## config.mk

```make
export PLATFORM = ihp-sg13g2
export DESIGN_NAME = dataflow_carry
export DESIGN_NICKNAME = d
export VERILOG_FILES = /design/src/rtl/dataflow_carry.sv
export SDC_FILE = /design/constraint.sdc
export NUM_CORES = 1
export LEC_CHECK = 0
export BUFFER_PORTS_ARGS = -buffer_cell sg13g2_buf_2
export CAP_MARGIN = 20
export CELL_PAD_IN_SITES_DETAIL_PLACEMENT = 1
export CELL_PAD_IN_SITES_GLOBAL_PLACEMENT = 1
export CORE_MARGIN = 24
export CORE_UTILIZATION = 27
export DETAILED_ROUTE_END_ITERATION = 8
export GPL_ROUTABILITY_DRIVEN = 1
export PLACE_DENSITY_LB_ADDON = 0.1
export SYNTH_ARGS = -nofsm -noshare
export SYNTH_HDL_FRONTEND = slang
export SYNTH_SLANG_ARGS = --single-unit
```

## constraint.sdc

```tcl
create_clock -name clk -period 1.3 [get_ports clk]
set_input_delay 0.13 -clock clk [delete_from_list [all_inputs] [get_ports clk]]
set_output_delay 0.13 -clock clk [all_outputs]
set_load 0.01 [all_outputs]
```

## src/rtl/dataflow_carry.sv

```systemverilog
// dataflow_carry: loop-carried value merge of init and loop-back streams.
// Define DATAFLOW_CARRY_OUT_REG_EN for a one-entry registered output stage.
module dataflow_carry #(
  parameter int WIDTH = 32
) (
  input  logic             clk,
  input  logic             rst,
  input  logic             cond_valid,
  output logic             cond_ready,
  input  logic             cond_data,
  input  logic             init_valid,
  output logic             init_ready,
  input  logic [WIDTH-1:0] init_data,
  input  logic             next_valid,
  output logic             next_ready,
  input  logic [WIDTH-1:0] next_data,
  output logic             out_valid,
  input  logic             out_ready,
  output logic [WIDTH-1:0] out_data,
  output logic             in_loop,
  output logic [15:0]      iter_count
);

  typedef enum logic {
    S_INIT,
    S_LOOP
  } state_t;

  state_t           r_state;
  state_t           w_state_nxt;
  logic [15:0]      r_iter;
  logic [15:0]      w_iter_nxt;
  logic             w_can_emit;
  logic [WIDTH-1:0] w_sel_data;

  assign w_sel_data = (r_state == S_INIT) ? init_data : next_data;

`ifdef DATAFLOW_CARRY_OUT_REG_EN
  logic             r_slot_valid;
  logic [WIDTH-1:0] r_slot_data;
  logic             w_emit;

  assign w_can_emit = !r_slot_valid || out_ready;
  // next_ready is only high on a continue fire with next_valid set
  assign w_emit     = (init_valid && init_ready) || next_ready;

  always_ff @(posedge clk) begin
    if (rst) begin
      r_slot_valid <= 1'b0;
      r_slot_data  <= '0;
    end else if (w_emit) begin
      r_slot_valid <= 1'b1;
      r_slot_data  <= w_sel_data;
    end else if (out_ready) begin
      r_slot_valid <= 1'b0;
    end
  end

  assign out_valid = r_slot_valid && !rst;
  assign out_data  = r_slot_data;
`else
  assign w_can_emit = out_ready;
  assign out_valid  = !rst &&
    (((r_state == S_INIT) && init_valid) ||
     ((r_state == S_LOOP) && cond_valid &&
      cond_data && next_valid));
  assign out_data   = w_sel_data;
`endif

  always_comb begin
    init_ready  = 1'b0;
    cond_ready  = 1'b0;
    next_ready  = 1'b0;
    w_state_nxt = r_state;
    w_iter_nxt  = r_iter;
    if (!rst) begin
      unique case (r_state)
        S_INIT: begin
          init_ready = w_can_emit;
          if (init_valid && w_can_emit) begin
            w_iter_nxt  = '0;
            w_state_nxt = S_LOOP;
          end
        end
        S_LOOP: begin
          unique case (1'b1)
            (cond_valid && cond_data): begin
              cond_ready = next_valid && w_can_emit;
              next_ready = next_valid && w_can_emit;
              if (next_valid && w_can_emit) begin
                if (r_iter != 16'hFFFF)
                  w_iter_nxt = r_iter + 16'd1;
              end
            end
            (cond_valid && !cond_data): begin
              cond_ready  = 1'b1;
              w_state_nxt = S_INIT;
            end
            default: ;
          endcase
        end
        default: ;
      endcase
    end
  end

  always_ff @(posedge clk) begin
    if (rst) begin
      r_state <= S_INIT;
      r_iter  <= '0;
    end else begin
      r_state <= w_state_nxt;
      r_iter  <= w_iter_nxt;
    end
  end

  assign in_loop    = (r_state == S_LOOP);
  assign iter_count = r_iter;

endmodule

```

==> results.toml <==
[outcome]
status = "finished clean"

[yosys]
ys_ff_latch = 17
syn_inst = 170
syn_area_per_cell_um2 = 15.1
seq_area_frac_synth = 0.325
ys_types = 27
synth_area_um2 = 2560
synth_warnings = 1

[clock_network]
cts_sinks = 17
cts_max_level = 2
ctsRootBufferMaster = "buf_4"
cts_buffers = 5
insertion_delay_ns = 0.19
cts_tree = "built"
clk_pin_slew_ns = 0.04
clk_path_buf_depth = 2

[place]
dp_hpwl_mm = 9.24
dp.cells = 328
place.gp.congestion = 0.649
io_buffers = 123

[setup_path]
rr_worst_depth = 6
cp-end-kind = "flip-flop"
crit_path_max_fanout = 7
critPathSlowestCell = "dfrbpq_2"
setup.worst_path.class = "reg2reg"
slowest_delay_ns = 0.20
cp-start-kind = "flip-flop"
cp.required_ns = 1.36
cp.arrival_ns = 1.29
cp_cell_sequence = "nand4_1 -> nor4_2 -> buf_2 -> a21oi_2 -> a21o_1 -> a21oi_1"

[routing]
postRouteWirelength_mm = 10.4
antenna_left = 0
drt_iter0_drc = 91
dr_total_vias = 1827
dr.pass1.iters = 4
drt-vias-per-instance = 5.42
drc = 0
wl_per_cell_um = 31.0

[finish]
mostFrequentLayoutCells = "125 x buf_2, 32 x mux2_1, 22 x buf_1"
fin_util = 0.444
instances_no_fill = 337
nets = 407
final_common_cell = "buf_2"
drive_gt1_frac = 0.421
area_delta_synth_final_pct = 58.6
nFillCells = 689
antennaDiodeCount = 0

[sta]
finalClockSkew_ns = 0.00428
max_slew_margin = 0.923
drv_fanout = 0
setup_violations = 0
period_share = 0.942
grt_setup_unrepaired = "false"
final.min_clock_period_ns = 1.22
fmaxAchievable_mhz = 816
hold_viol = 0
slew_viol_final = 0
setup-tns-final_ns = 0
worst_slew_pin_slew_ns = 0.194

[floorplan]
die_y_um = 145
coreArea_um2 = 9160
tap_cells = 0
io-pin-count = 124
start_util = 0.280
dieArea_um2 = 21100
die_w_um = 145
num_rows = 25

[job]
cap_viol_max_count = 0

[global_routing]
grt_max_degree = 9
grtUsageTotal = 0.0650
grt_pass1_vias = 1879
antenna_found_initial = 0
grt_pass1_wl_mm = 14.8
grt-ovfl-total = 0

[power_and_ir_drop]
pwr_density_cell_nw_per_um2 = 321
ir_drop_uv = 5320
power_leakage_uw = 0.308

[worst_hold_path]
hp-class = "in2reg"
min_delay_path_depth = 2
## worst max-delay path: cells and delay by family (launching register included)
family                 cells  cell delay [ns]
and+or+nand+nor            2             0.37
AOI/OAI and AO/OA          3             0.34
DFF                        1             0.20
buffers and inverters      1             0.17
## cell families after synthesis
logic type             after synthesis  share of synthesized area
AOI/OAI and AO/OA                   37                      0.148
other                                1                    0.00283
and+or+nand+nor                     62                      0.234
buffers and inverters               20                     0.0552
DFF                                 17                      0.325
muxes                               33                      0.234
## synth_stat cells
| cell type | n | area, µm² |
|---|---|---|
| a21oi_1 | 18 | 163 |
| nand2_1 | 7 | 50.8 |
| buf_1 | 8 | 58.1 |
| nor3_1 | 6 | 54.4 |
| nand3b_1 | 3 | 38.1 |
| or2_1 | 2 | 18.1 |
| buf_4 | 2 | 29.0 |
| nor2b_1 | 4 | 36.3 |
| and4_1 | 2 | 29.0 |
| and3_1 | 5 | 63.5 |
| dfrbpq_1 | 17 | 833 |
| a22oi_1 | 2 | 21.7 |
| nand3_1 | 7 | 63.5 |
| a21oi_2 | 2 | 29.0 |
| nand4_1 | 7 | 76.2 |
| nor2_1 | 10 | 72.6 |
| nor4_2 | 1 | 21.8 |
| o21ai_1 | 9 | 81.6 |
| inv_1 | 10 | 54.4 |
| mux2_1 | 32 | 581 |
| nor4_1 | 2 | 21.8 |
| mux2_2 | 1 | 20.0 |
| tiehi | 1 | 7.26 |
| nand2b_1 | 1 | 9.07 |
| a221oi_1 | 4 | 58.1 |
| and2_1 | 5 | 45.4 |
| a21o_1 | 2 | 25.4 |
## worst paths after layout
| check | from | end | slack [ns] |
|---|---|---|---|
| max | iter_count[2] | iter_count[13] | 0.08 |
| min | rst | in_loop | 0.12 |
| max reg2reg | iter_count[2] | iter_count[13] | 0.08 |
| min reg2reg | iter_count[15] | iter_count[15] | 0.35 |
## flip-flops by register name (all words and copies together) (netlist names)
signal,count
in_loop,1
iter_count,16
## what timing repair did
item,4_1_cts,5_1_grt
pin swaps,0,2
endpoints found under the setup margin,15,23
hold buffers,0,0
resized for setup,3,8
gates cloned,0,0
setup buffers,0,1
## power by group
group / switching, µW / internal, µW
sequential: 1.28 / 709
combinational: 134 / 170
clock: 140 / 148
total: 276 / 1030
## through the flow
step / power, µW / hold slack [ns] / area, µm² / worst slack, ns
after floorplan: 851 / 0.281 / 2680 / 0.0332
after global placement: 1010 / 0.310 / 3920 / 0.0805
after detailed placement: 1020 / 0.314 / 3920 / 0.0398
after CTS: 1310 / 0.115 / 4020 / 0.00104
after global routing: 1360 / 0.128 / 4060 / 0.00445
final: 1300 / 0.120 / 4060 / 0.0751
## layout make-up
| type | instances | area [µm²] | share of cell area |
|---|---|---|---|
| clock buffer | 5 | 72.6 | 0.0179 |
| clock inverter | 3 | 16.3 | 0.00402 |
| inverter | 10 | 54.4 | 0.0134 |
| multi-input combinational | 132 | 1580 | 0.389 |
| sequential | 17 | 836 | 0.206 |
| tie | 17 | 123 | 0.0304 |
| timing repair buffer | 153 | 1380 | 0.340 |
## per-layer routing
metal	wire [µm]	global-route usage
Metal5	0	0
Metal4	44	0
Metal3	6210	0.133
Metal2	4190	0.124
Note: power is estimated with default switching activity, not from simulation.
